--- src/rtl/pwm_timebase.sv ---
// PWM carrier timebase: sawtooth or centre-aligned triangle counter with a
// shadowed period, external sync restart and registered terminal/zero flags.
module pwm_timebase #(
  parameter int WIDTH = 11,
  parameter int MODE  = 0
) (
  input  logic             clk,
  input  logic             reset,
  input  logic             enable,
  input  logic [WIDTH-1:0] period,
  input  logic             period_load,
  input  logic             sync,
  output logic [WIDTH-1:0] counter,
  output logic             dir,
  output logic             tc,
  output logic             zero,
  output logic [WIDTH-1:0] active_period
);

  localparam logic [WIDTH-1:0] ONE = WIDTH'(1);

  logic [WIDTH-1:0] cnt_q, cnt_d;
  logic [WIDTH-1:0] act_q, act_d;
  logic [WIDTH-1:0] stg_q, stg_d;
  logic             pend_q, pend_d;
  logic             dir_q, dir_d;
  logic             tc_q, tc_d;
  logic             zero_q, zero_d;
  logic             boundary;
  logic [WIDTH-1:0] cnt_inc;

  assign cnt_inc = cnt_q + ONE;

  always_comb begin
    // NOTE: every variable gets a default first so no path leaves it unassigned,
    // which would otherwise infer a latch.
    cnt_d    = cnt_q;
    dir_d    = dir_q;
    act_d    = act_q;
    stg_d    = stg_q;
    pend_d   = pend_q;
    boundary = 1'b0;

    if (sync) begin
      cnt_d    = '0;
      dir_d    = 1'b1;
      boundary = 1'b1;
    end else if (enable) begin
      if (MODE == 0) begin
        if (cnt_q == act_q) begin
          cnt_d    = '0;
          boundary = 1'b1;
        end else begin
          cnt_d = cnt_inc;
        end
      end else if (act_q == '0) begin
        cnt_d    = '0;
        dir_d    = 1'b1;
        boundary = 1'b1;
      end else if (dir_q) begin
        cnt_d = cnt_inc;
        if (cnt_inc == act_q) dir_d = 1'b0;
      end else begin
        cnt_d = cnt_q - ONE;
        if (cnt_q == ONE) begin
          dir_d    = 1'b1;
          boundary = 1'b1;
        end
      end
    end

    // Reload uses the value staged before this edge; a coincident strobe
    // lands in staging and waits for the following boundary.
    if (boundary && pend_q) begin
      act_d  = stg_q;
      pend_d = 1'b0;
    end
    if (period_load) begin
      stg_d  = period;
      pend_d = 1'b1;
    end
  end

  // Flags are derived from next state so they line up with the registered count.
  assign tc_d   = (cnt_d == act_d);
  assign zero_d = (cnt_d == '0);

  always_ff @(posedge clk) begin
    // NOTE: sequential state uses non-blocking assignments so all registers
    // update from the same pre-edge values.
    if (reset) begin
      cnt_q  <= '0;
      dir_q  <= 1'b1;
      act_q  <= period;
      stg_q  <= period;
      pend_q <= 1'b0;
      zero_q <= 1'b1;
      tc_q   <= (period == '0);
    end else begin
      cnt_q  <= cnt_d;
      dir_q  <= dir_d;
      act_q  <= act_d;
      stg_q  <= stg_d;
      pend_q <= pend_d;
      zero_q <= zero_d;
      tc_q   <= tc_d;
    end
  end

  assign counter       = cnt_q;
  assign dir           = dir_q;
  assign tc            = tc_q;
  assign zero          = zero_q;
  assign active_period = act_q;

endmodule

--- config.mk ---
export PLATFORM = ihp-sg13g2
export DESIGN_NAME = pwm_timebase
export DESIGN_NICKNAME = d
export VERILOG_FILES = /design/src/rtl/pwm_timebase.sv
export SDC_FILE = /design/constraint.sdc
export NUM_CORES = 1
export LEC_CHECK = 0
export ABC_AREA = 1
export ABC_CLOCK_PERIOD_IN_PS = 4000
export BUFFER_PORTS_ARGS = -buffer_cell sg13g2_buf_2
export CORE_MARGIN = 22
export CORE_UTILIZATION = 49
export CTS_BUF_LIST = sg13g2_buf_8
export DETAILED_ROUTE_END_ITERATION = 6
export GPL_TIMING_DRIVEN = 1
export PLACE_DENSITY = 0.72
export SLEW_MARGIN = 40
export SYNTH_ARGS = -nofsm -noshare
export SYNTH_HDL_FRONTEND = slang
export SYNTH_SLANG_ARGS = --single-unit
--- constraint.sdc ---
create_clock -name clk -period 4 [get_ports clk]
set_clock_uncertainty 0.05 [all_clocks]
set_input_delay 0.2 -clock clk [delete_from_list [all_inputs] [get_ports clk]]
set_output_delay 0.2 -clock clk [all_outputs]
set_load 0.01 [all_outputs]
======== After elaboration in Yosys (flattened, before gate mapping) ========
Cells that the tools add are included.
storage, ports and cells
  flip-flop bits (word level) ............. 36
  latch bits .............................. 0
  memory bits (writable) .................. 0
  memory bits (read-only) ................. 0
  bits of input ports ..................... 16
  memories ................................ 0
operators by class
  $add $sub $neg .......................... 1
  multiply operators ...................... 0
  divide/modulo/power cells ............... 0
  order comparisons ....................... 0
  equality and inequality tests ........... 2
  shift operators ......................... 0
  muxes and demuxes ....................... 13
  bitwise logic cells ..................... 0
  reduce and logical (&&, ||, !) cells .... 5
operators by type and width
  cell                     count
  $mux W11                 7
  $eq A11 B11 Y1           2
  $logic_not A11 Y1        2
  $add A11 B1 Y11 const B  1
  $mux W1                  6
  $reduce_bool A2 Y1       2
  $logic_and A1 B1 Y1      1

======== Logic depth before layout (Yosys ltp) ========
Gate-level depths: netlist of run 1.
  word-level depth ........................ 8
  depth in mapped cells ................... 19
  gate-level depth less buffers ........... 18

======== Least setup slack after synthesis of run 1 ========
Ideal clock, no wire load.
  path type ............................... register to register
  from .................................... register cnt_q[1] (netlist: counter[1])
  to ...................................... register tc_q (netlist: tc)
  arrival time ............................ 1.293 ns
  required time ........................... 3.830 ns
  path slack .............................. 2.537 ns
  cell stages (with the launch flop) ...... 13
  path buffers ............................ 0
  cell sequence ........................... dfrbpq_1 -> inv_1 -> nor3_2 -> nand4_1 -> nor3_2 -> nand3_1 -> nand2_1 -> nor2b_1 -> nand2_1 -> nand2_1 -> nor3_2 -> nand3_1 -> nand2_1
between the ends
  word-level cells in the longest chain between the ends .. 8
  elaborated cells on any way between the ends .. 12
  classes of those cells .................. 1 x add/sub; 2 x eq/ne; 8 x mux; 1 x reduce/logical
RTL lines
  element                                                  RTL line  source
  from (decl)                                              22        logic [WIDTH-1:0] cnt_q, cnt_d;
  from (signal assigned)                                   100       cnt_q <= cnt_d;
  branches (longest 6 deep; another with $add A11 B1 Y11)  -
  $eq A11 B11 Y1 (*)                                       85        assign tc_d = (cnt_d == act_d);
  $mux W1 (*)                                              91        if (reset) begin
  to (signal assigned)                                     98        tc_q <= (period == '0);
  to (signal assigned)                                     106       tc_q <= tc_d;
  to (decl)                                                27        logic tc_q, tc_d;
Mark *: on every way between the ends.
A chain may end at the register's enable or synchronous reset.

======== Final worst setup path of run 1 ========
  from .................................... register cnt_q[4] (netlist: counter[4])
  to ...................................... register tc_q (netlist: tc)
The elaborated chain is that of the path after synthesis.

==> qor.csv, run 1 <==
stage;metric;value;unit
critical_path;CP max stage delay;230;ps
power_and_ir_drop;Leakage;202;nW
global_routing;vias in the first global route;1970;
logic_synthesis;syn avg cell area;13.7;sq um
critical_path;FF-to-FF setup slack;2200;ps
critical_path;CP Launch Type;flop;
timing;max-fanout violation count;0;
timing;Min Clock Period, post-route;1800;ps
layout;most frequent cells in the layout;62 x nand2_1, 40 x nor2_1, 39 x buf_2, 37 x tiehi, 36 x dfrbpq_1;
clock_network;H-tree Lvls;3;
global_routing;GR Overflow Total;0;
logic_synthesis;post-synth cell types;24;
critical_path;CP bufs+invs;3;
clock_network;CTS tree;built;
run_status;outcome;completed;
clock_network;Clock Latency Late Sink;170;ps
layout;diode count;0;
clock_network;post-CTS sizing;0;
floorplanning;# rows;23;
power_and_ir_drop;P per Cell Area;185;nW/um^2
placed_design;Placer Congestion;0.510;
timing;Final setup viols;0;
placed_design;HPWL after DPL;6430;um
floorplanning;# Taps;0;
drt;DRT iter0 DRCs;111;
layout;Reg area;1760;sq um
floorplanning;Die Span X;132;um
logic_synthesis;Yosys top cell by area;dfrbpq_1;
timing;crit share post-route;44.9;%
timing;RSZ-0062 raised after global routing;no;
clock_network;clk root buf;buf_8;
logic_synthesis;post-synth top area share;46.3;%
clock_network;CTS max path bufs;2;
drt;Via density;5.11;
layout;multi-input logic area;1790;sq um
critical_path;crit-path leading delay family;simple AND/OR/NAND/NOR gates;
logic_synthesis;prevailing post-synth register cell;dfrbpq_1;
logic_synthesis;Syn Std Cell Area;3810;sq um
critical_path;Crit. End Element;flop;
critical_path;worst path required time;4000;ps
global_routing;initial antenna violation count;0;
drt;Post-DRT Antenna Nets;0;
placed_design;PortBufs;39;
run;max_cap viols;0;
global_routing;total track usage;6.52;%
global_routing;largest net degree at the start of global routing;9;
min_path;worst hold path type;input port to flop;
critical_path;critical path type;flop to flop;
timing;fmax;0.557;GHz
drt;drt first pass iters;4;
critical_path;CP max FO;8;
floorplanning;Starting Density;49.9;%
layout;share of cells above drive strength 1;16.3;%
logic_synthesis;top cells by area, synth;dfrbpq_1 46%, nand2_1 12%, nor2_1 7.6%;
clock_network;CTS Sinks;36;
global_routing;first-pass GRT wire length;12300;um
clock_network;cts hold-fix bufs;0;
drt;Residual DRC;0;
layout;fin nets;381;
timing;Max transition margin;90.4;%
clock_network;Reg clk slew, reported paths;30;ps
critical_path;Arr. time, crit path;1800;ps
timing;Worst-Margin Slew;242;ps
power_and_ir_drop;VDD IR max;0.00345;V
drt;drt total wl;7860;um
floorplanning;Ports;41;
critical_path;CP most frequent cell;nand2_1;
power_and_ir_drop;power after layout;0.000864;W
floorplanning;Die Footprint;17500;sq um
layout;commonest non-fill, non-tap cell in the layout;nand2_1;
logic_synthesis;Seq cells post-synth;36;
layout;final core utilization;61.1;%
floorplanning;floorplan core area;7640;sq um
timing;Slew Limit Fails;0;
timing;Hold Vio Cnt, Final;0;
floorplanning;die height;132;um
logic_synthesis;synthesized instance count;277;
drt;vias post-DR;1877;
timing;Setup TNS Final;0;ps
logic_synthesis;Seq/Total Area, Yosys;46.3;%
logic_synthesis;Synth warnings;1;
layout;Fillers;444;
drt;routed len/inst;21.4;um
clock_network;CTS Buf Count;9;
clock_network;Post-CTS Setup Repair Bufs;0;
critical_path;CP cell instances;xnor2_1, nand2_1, nor3_1, nand2_1, nand2_2, buf_1, buf_1, nand3_1, nand2_1, inv_1, nand2_1, nand2_1, nor3_2, nand3_1, nand2_1;
layout;P&R area growth vs syn;22.6;%
critical_path;slowest cell on the critical path;dfrbpq_1;
[state kept, by name, indices dropped and copies added (netlist names)]
| register | flops |
|---|---|
| stg_q | 11 |
| active_period | 11 |
| pend_q | 1 |
| tc | 1 |
| zero | 1 |
| counter | 11 |
[cells by family (layout without fill, tap and decap cells)]
logic type             Yosys count  in the layout  synth area share (%)
other                            1             37                 0.191
multiplexers                     2              2                 0.953
flip-flops                      36             36                  46.3
AND/OR/NAND/NOR                156            156                  33.8
buffers and inverters           41             95                  6.53
AO/OA/AOI/OAI                   24             24                  5.72
XOR/XNOR                        17             17                  6.48
[area by class of cell]
type                    instances  share of cell area, %
multi-input cells             199                   38.3
tie cells                      37                   5.75
inverters                      32                   3.85
clock inverters                 4                  0.466
repair buffers                 50                   9.29
flip-flops and latches         36                   37.8
clock buffers                   9                   4.55
[report_power, final]
| group | internal [W] | switching (W) | total (W) |
|---|---|---|---|
| clock | 0.000168 | 0.0000991 | 0.000267 |
| combinational | 0.0000320 | 0.0000500 | 0.0000820 |
| sequential | 0.000504 | 0.0000111 | 0.000515 |
| total | 0.000704 | 0.000160 | 0.000864 |
[final timing paths]
kind,cells after the start,startpoint,to
setup / recovery,15,counter[4]$_SDFF_PP0_,tc$_DFF_P_
hold / removal,3,period_load,pend_q$_SDFFE_PP0P_
setup reg to reg,15,counter[4]$_SDFF_PP0_,tc$_DFF_P_
hold reg to reg,2,stg_q[3]$_DFFE_PP_,stg_q[3]$_DFFE_PP_
[cell usage after synthesis, types with 2 or more instances]
cell type,n
a21oi_1,15
nand2b_1,6
xor2_1,5
nor3_1,2
xnor2_1,12
o21ai_1,9
nor2_1,40
dfrbpq_1,36
mux2_1,2
buf_1,7
nand2_2,5
nor2b_1,4
nand3_1,25
inv_1,31
nand2_1,62
nand4_1,4
nor3_2,4
buf_2,2
[tightest hold or removal path, cell delays in order]
cell and delay [ps]:
buf_2 60, a21oi_1 40, nor2_1 30
[per-stage QoR]
step | hold slack, ps | std cells | instance area, sq um | setup slack, ps
global route | 151 | 367 | 4670 | 1960
floorplan | 206 | 313 | 4070 | 2540
detailed placement | 236 | 354 | 4430 | 2220
finish | 147 | 367 | 4670 | 2200
CTS | 137 | 367 | 4670 | 2230
global placement | 231 | 354 | 4430 | 2270
[routing by layer]
layer	part of all wire, %	wire length, um	global-route usage (%)	vias to the layer above
Metal1	-	-	-	1043
Metal2	54	4260	17.1	804
Metal3	43	3410	9.87	30
Metal4	2.5	199	0	0
Metal5	0	0	0	-
No activity file was read; power rests on OpenSTA's default activity.
==> run 2, diff against run 1 <==
--- a/config.mk
+++ b/config.mk
@@ -5,15 +5,15 @@
 export SDC_FILE = /design/constraint.sdc
 export NUM_CORES = 1
 export LEC_CHECK = 0
-export ABC_AREA = 1
-export ABC_CLOCK_PERIOD_IN_PS = 4000
+export ABC_AREA = 0
+export ABC_CLOCK_PERIOD_IN_PS = 1750
 export BUFFER_PORTS_ARGS = -buffer_cell sg13g2_buf_2
 export CORE_MARGIN = 22
 export CORE_UTILIZATION = 49
 export CTS_BUF_LIST = sg13g2_buf_8
 export DETAILED_ROUTE_END_ITERATION = 6
 export GPL_TIMING_DRIVEN = 1
-export PLACE_DENSITY = 0.72
+export PLACE_DENSITY = 0.71
 export SLEW_MARGIN = 40
 export SYNTH_ARGS = -nofsm -noshare
 export SYNTH_HDL_FRONTEND = slang
==> constraint.sdc (replaced) <==
create_clock -name clk -period 1.75 [get_ports clk]
set_clock_uncertainty 0.05 [all_clocks]
set_input_delay 0.0875 -clock clk [delete_from_list [all_inputs] [get_ports clk]]
set_output_delay 0.0875 -clock clk [all_outputs]
set_load 0.01 [all_outputs]
==> qor.csv, run 2 <==
stage;metric;value;unit
timing;crit share post-route;94.0;%
timing;Min Clock Period, post-route;1650;ps
clock_network;Clock Latency Late Sink;170;ps
placed_design;placed cells;363;
floorplanning;Starting Density;51.1;%
critical_path;worst path required time;1740;ps
placed_design;Placer Congestion;0.500;
critical_path;CP Launch Type;flop;
logic_synthesis;Yosys top cell by area;dfrbpq_1;
logic_synthesis;Synth warnings;1;
drt;Post-DRT Antenna Nets;0;
drt;drt total wl;9800;um
logic_synthesis;post-synth top area share;40.6;%
timing;max-fanout violation count;0;
logic_synthesis;Syn Std Cell Area;4340;sq um
floorplanning;Ports;41;
min_path;worst hold stages;3;
layout;diode count;0;
critical_path;Arr. time, crit path;1630;ps
floorplanning;# rows;24;
logic_synthesis;synthesized instance count;263;
layout;P&R area growth vs syn;25.4;%
placed_design;HPWL after DPL;7860;um
critical_path;Critical R2R Capture;tc$_DFF_P_;
run_status;outcome;completed;
global_routing;initial antenna violation count;0;
layout;commonest non-fill, non-tap cell in the layout;buf_2;
critical_path;Crit. End Element;flop;
logic_synthesis;Seq cells post-synth;36;
drt;Via density;5.99;
critical_path;r2r worst-path depth;9;
min_path;min-delay src;period_load;
logic_synthesis;post-synth cell types;31;
clock_network;CTS max path bufs;2;
layout;final non-filler cell total;383;
layout;most frequent cells in the layout;47 x buf_2, 37 x tiehi, 36 x dfrbpq_1, 35 x buf_1, 31 x mux2_1;
timing;Final setup viols;0;
clock_network;H-tree Lvls;3;
global_routing;total track usage;7.18;%
placed_design;PortBufs;39;
drt;drt first pass iters;4;
layout;share of cells above drive strength 1;15.9;%
timing;Slew Limit Fails;0;
clock_network;CTS Buf Count;9;
power_and_ir_drop;Leakage;218;nW
timing;Hold Vio Cnt, Final;0;
drt;vias post-DR;2296;
power_and_ir_drop;power after layout;0.00208;W
critical_path;CP max FO;7;
timing;fmax;0.608;GHz
drt;DRT iter0 DRCs;128;
min_path;hold endpoint;pend_q$_SDFFE_PP0P_;
critical_path;critical path type;flop to flop;
power_and_ir_drop;VDD IR max;0.00438;V
critical_path;FF-to-FF setup slack;100;ps
critical_path;Worst Setup SP;counter[0]$_SDFF_PP0_;
layout;Fillers;451;
logic_synthesis;prevailing post-synth register cell;dfrbpq_1;
logic_synthesis;most numerous cell in the Yosys netlist;dfrbpq_1;
logic_synthesis;syn avg cell area;16.5;sq um
floorplanning;Die Span X;138;um
drt;Residual DRC;0;
layout;final core utilization;64.1;%
clock_network;CTS Sinks;36;
floorplanning;die height;138;um
global_routing;GR Overflow Total;0;
min_path;worst hold path type;input port to flop;
logic_synthesis;top cells by area, synth;dfrbpq_1 41%, mux2_1 13%, xnor2_1 6.7%;
floorplanning;Die Footprint;19100;sq um
critical_path;FF-to-FF Start;counter[0]$_SDFF_PP0_;
clock_network;Reg clk slew, reported paths;30;ps
timing;Worst-Margin Slew;338;ps
global_routing;first-pass GRT wire length;15100;um
timing;Max transition margin;86.5;%
floorplanning;# Taps;0;
clock_network;CTS tree;built;
global_routing;largest net degree at the start of global routing;9;
power_and_ir_drop;P per Cell Area;382;nW/um^2
clock_network;clk root buf;buf_8;
layout;fin nets;397;
logic_synthesis;most frequent cells after synthesis;36 x dfrbpq_1, 31 x mux2_1, 20 x xnor2_1, 18 x nor2_1;
global_routing;vias in the first global route;2335;
drt;routed len/inst;25.6;um
floorplanning;floorplan core area;8490;sq um
run;max_cap viols;0;
logic_synthesis;Seq/Total Area, Yosys;40.6;%
[run 2: cell count changes after synthesis, sizes merged, moves of 6 or more]
cell,previous run,this run
xnor2,12,20
mux2,2,31
a21o,0,6
nand3,25,14
inv,32,11
nand2,67,12
nor2,41,18
and4,0,10
and2,0,7
nor4,1,11
[run 2: how the worst max path moves through the flow]
stage / endpoint / slack (ps)
floorplan: tc$_DFF_P_ / 80
global route: tc$_DFF_P_ / -20
CTS: tc$_DFF_P_ / 60
global placement: tc$_DFF_P_ / 70
detailed placement: tc$_DFF_P_ / 70
finish: tc$_DFF_P_ / 100
[run 2: layout make-up]
| type | count | area, sq um | area share (%) |
|---|---|---|---|
| multi-input combinational | 201 | 2370 | 43.6 |
| sequential | 36 | 1760 | 32.4 |
| timing repair buffer | 85 | 744 | 13.7 |
| tie | 37 | 269 | 4.93 |
| clock buffer | 9 | 212 | 3.90 |
| inverter | 11 | 59.9 | 1.10 |
| clock inverter | 4 | 21.8 | 0.400 |
[run 2: where the power goes]
| group | switching (W) | internal (W) | total [W] |
|---|---|---|---|
| clock | 0.000225 | 0.000384 | 0.000609 |
| combinational | 0.000146 | 0.000138 | 0.000284 |
| sequential | 0.0000265 | 0.00116 | 0.00119 |
| total | 0.000397 | 0.00168 | 0.00208 |
[run 2: metrics by stage]
step | hold slack [ps] | setup WS [ps] | setup TNS, ps | instance area [sq um]
after floorplan | 93.4 | 80.0 | 0 | 4600
after global placement | 168 | 70.7 | 0 | 5130
after detailed placement | 169 | 68.7 | 0 | 5130
after CTS | 32.3 | 57.7 | 0 | 5380
after global routing | 42.6 | -20.9 | -20.9 | 5440
final | 45.2 | 105 | 0 | 5440
[run 2: metal layers]
| layer | share of wire, % | global-route usage [%] | up-vias | wire (um) |
|---|---|---|---|---|
| Metal3 | 44 | 11.3 | 81 | 4320 |
| Metal5 | 0 | 0 | - | 0 |
| Metal1 | - | - | 1183 | - |
| Metal2 | 50 | 18.2 | 1030 | 4890 |
| Metal4 | 5.9 | 0 | 2 | 581 |
[run 2: worst max-delay path, cell delays in order, from the launching register on]
cell and delay (ps):
dfrbpq_1 220, buf_1 170, nand4_1 160, buf_2 130
nor4_2 160, xnor2_1 220, nand3_1 130, a21o_1 130
a21oi_1 80, a221oi_1 50
[run 2: what timing repair did]
item,4_1_cts,5_1_grt
setup buffers,0,6
hold buffers,1,0
gates resized for setup,0,4
setup endpoints to repair,0,1
hold endpoints to repair,1,0
[run 2: kinds of logic (layout without fill, tap and decap cells)]
family,Yosys count,count (layout),synth area share [%]
other cells,1,37,0.167
xor+xnor,23,23,7.69
simple gates,106,106,23.9
flops,36,36,40.6
buf+inv,25,109,4.77
mux,31,31,13.0
compound gates,41,41,9.87
==> run 3, diff against run 2 <==
--- a/config.mk
+++ b/config.mk
@@ -6,14 +6,14 @@
 export NUM_CORES = 1
 export LEC_CHECK = 0
 export ABC_AREA = 0
-export ABC_CLOCK_PERIOD_IN_PS = 1750
+export ABC_CLOCK_PERIOD_IN_PS = 1510
 export BUFFER_PORTS_ARGS = -buffer_cell sg13g2_buf_2
 export CORE_MARGIN = 22
 export CORE_UTILIZATION = 49
 export CTS_BUF_LIST = sg13g2_buf_8
 export DETAILED_ROUTE_END_ITERATION = 6
 export GPL_TIMING_DRIVEN = 1
-export PLACE_DENSITY = 0.71
+export PLACE_DENSITY = 0.74
 export SLEW_MARGIN = 40
 export SYNTH_ARGS = -nofsm -noshare
 export SYNTH_HDL_FRONTEND = slang
==> constraint.sdc (replaced) <==
create_clock -name clk -period 1.51 [get_ports clk]
set_clock_uncertainty 0.05 [all_clocks]
set_input_delay 0.0755 -clock clk [delete_from_list [all_inputs] [get_ports clk]]
set_output_delay 0.0755 -clock clk [all_outputs]
set_load 0.01 [all_outputs]
==> qor.csv, run 3 (same netlist as run 2, synthesis figures left out) <==
stage;metric;value;unit
placed_design;HPWL after DPL;8060;um
floorplanning;die height;138;um
min_path;hold endpoint;pend_q$_SDFFE_PP0P_;
global_routing;Metal3 Use GR;11.1;%
critical_path;Crit. End Element;flop;
timing;max-fanout violation count;0;
layout;Fillers;418;
timing;PnR worst setup slack;-85.8;ps
global_routing;total track usage;7.36;%
run_status;violated checks;negative setup slack;
global_routing;vias in the first global route;2470;
floorplanning;Starting Density;51.1;%
clock_network;Reg clk slew, reported paths;30;ps
drt;Via density;5.77;
drt;Residual DRC;0;
timing;Hold Vio Cnt, Final;0;
placed_design;Placer Congestion;0.505;
drt;WL Metal3;4330;um
layout;Reg area;1790;sq um
critical_path;Worst Setup SP;counter[2]$_SDFF_PP0_;
critical_path;crit-path leading delay family;compound AO/OA/AOI/OAI gates;
layout;commonest non-fill, non-tap cell in the layout;buf_1;
layout;most frequent cells in the layout;74 x buf_1, 50 x buf_2, 37 x tiehi, 31 x mux2_1, 22 x dfrbpq_1;
drt;vias post-DR;2479;
drt;Post-DRT Antenna Nets;0;
drt;drt first pass iters;4;
critical_path;CP max FO;4;
layout;fin nets;442;
floorplanning;Die Span X;138;um
timing;Max transition margin;85.2;%
floorplanning;Ports;41;
drt;DRT iter0 DRCs;229;
critical_path;slowest cell on the critical path;dfrbpq_2;
timing;fmax;0.627;GHz
min_path;min-delay src;period_load;
layout;final non-filler cell total;430;
placed_design;PortBufs;39;
critical_path;CP bufs+invs;1;
drt;Metal2 Routed Length;5440;um
power_and_ir_drop;P per Cell Area;422;nW/um^2
floorplanning;floorplan core area;8490;sq um
power_and_ir_drop;Leakage;202;nW
timing;Min Clock Period, post-route;1600;ps
critical_path;CP cell instances;buf_2, and4_2, nand2_1, a221oi_1, nand4_1, a221oi_1, nand4_1, a221oi_1;
critical_path;CP max stage delay;210;ps
drt;routed len/inst;23.9;um
clock_network;CTS tree;built;
global_routing;GR Overflow Total;0;
global_routing;largest net degree at the start of global routing;9;
critical_path;Critical R2R Capture;tc$_DFF_P_;
global_routing;layer with the highest usage;Metal2;
clock_network;CTS max path bufs;2;
global_routing;GRT Metal2 Usage;19.2;%
floorplanning;Die Footprint;19100;sq um
timing;Worst-Margin Slew;371;ps
critical_path;Arr. time, crit path;1580;ps
critical_path;CP Launch Type;flop;
critical_path;FF-to-FF setup slack;-90;ps
layout;P&R area growth vs syn;34.7;%
global_routing;initial antenna violation count;0;
clock_network;CTS Sinks;36;
critical_path;r2r worst-path depth;8;
min_path;worst hold stages;3;
clock_network;CTS Buf Count;9;
power_and_ir_drop;VDD IR max;0.00372;V
global_routing;first-pass GRT wire length;15700;um
timing;Final setup viols;1;
clock_network;H-tree Lvls;3;
drt;drt total wl;10300;um
clock_network;clk root buf;buf_8;
layout;share of cells above drive strength 1;19.1;%
critical_path;worst path required time;1490;ps
timing;Slew Limit Fails;0;
floorplanning;# rows;24;
clock_network;Clock Latency Late Sink;170;ps
placed_design;Setup WS pre-CTS;-52.7;ps
min_path;worst hold path type;input port to flop;
timing;crit share post-route;106;%
run_status;outcome;complete, but fails checks;
placed_design;placed cells;396;
global_routing;routing usage on Metal4;0.170;%
drt;Metal4 WL post-DR;499;um
floorplanning;# Taps;0;
critical_path;FF-to-FF Start;counter[2]$_SDFF_PP0_;
timing;RSZ-0062 raised after global routing;yes;
run;max_cap viols;0;
layout;multi-input logic area;2370;sq um
layout;diode count;0;
critical_path;critical path type;flop to flop;
critical_path;CP most frequent cell;a221oi_1;
## run 3: final cells by class
type	count	area share [%]
Clock buffer	9	3.63
Clock inverter	6	0.559
Inverter	11	1.02
Multi-Input combinational cell	201	40.5
Sequential cell	36	30.6
Tie cell	37	4.59
Timing Repair Buffer	130	19.1
## run 3: worst max path at each step
stage,end,slack (ps),cells past startpoint
finish,tc$_DFF_P_,-90,8
global route,tc$_DFF_P_,-160,9
CTS,tc$_DFF_P_,-30,8
detailed placement,tc$_DFF_P_,-50,9
global placement,counter[5]$_SDFF_PP0_,-20,8
floorplan,tc$_DFF_P_,-10,8
## run 3: routing by layer
layer / share of wire, % / vias to the layer above
Metal1: - / 1274
Metal2: 53 / 1108
Metal3: 42 / 97
Metal4: 4.9 / 0
Metal5: 0 / -
## run 3: worst register-to-register path, stage by stage (launching register included)
cell      delay (ps)
dfrbpq_2         210
buf_2             90
and4_2           200
nand2_1           80
a221oi_1         200
nand4_1          130
a221oi_1         200
nand4_1          140
a221oi_1         170
## run 3: per-stage QoR
step,power (W),util [%],hold WS [ps],instance area [sq um],setup TNS (ps)
global route,0.00255,68.8,14.7,5850,-321
detailed placement,0.00172,63.4,162,5380,-160
global placement,0.00171,63.4,157,5380,-133
CTS,0.00246,67.2,12.2,5710,-26.6
finish,0.00247,68.8,24.5,5850,-85.8
floorplan,0.00159,-,81.4,4640,-13.2
## run 3: what timing repair did
action	4_1_cts	5_1_grt
setup buffers	8	10
hold endpoints to repair	1	0
resized for setup	3	11
endpoints found under the setup margin	8	22
hold buffers	1	0
pin swaps	9	13
## run 3: power breakdown
group          switching (W)  total [W]  internal [W]
registers          0.0000326    0.00138       0.00135
clock network       0.000289   0.000738      0.000449
logic               0.000174   0.000345      0.000171
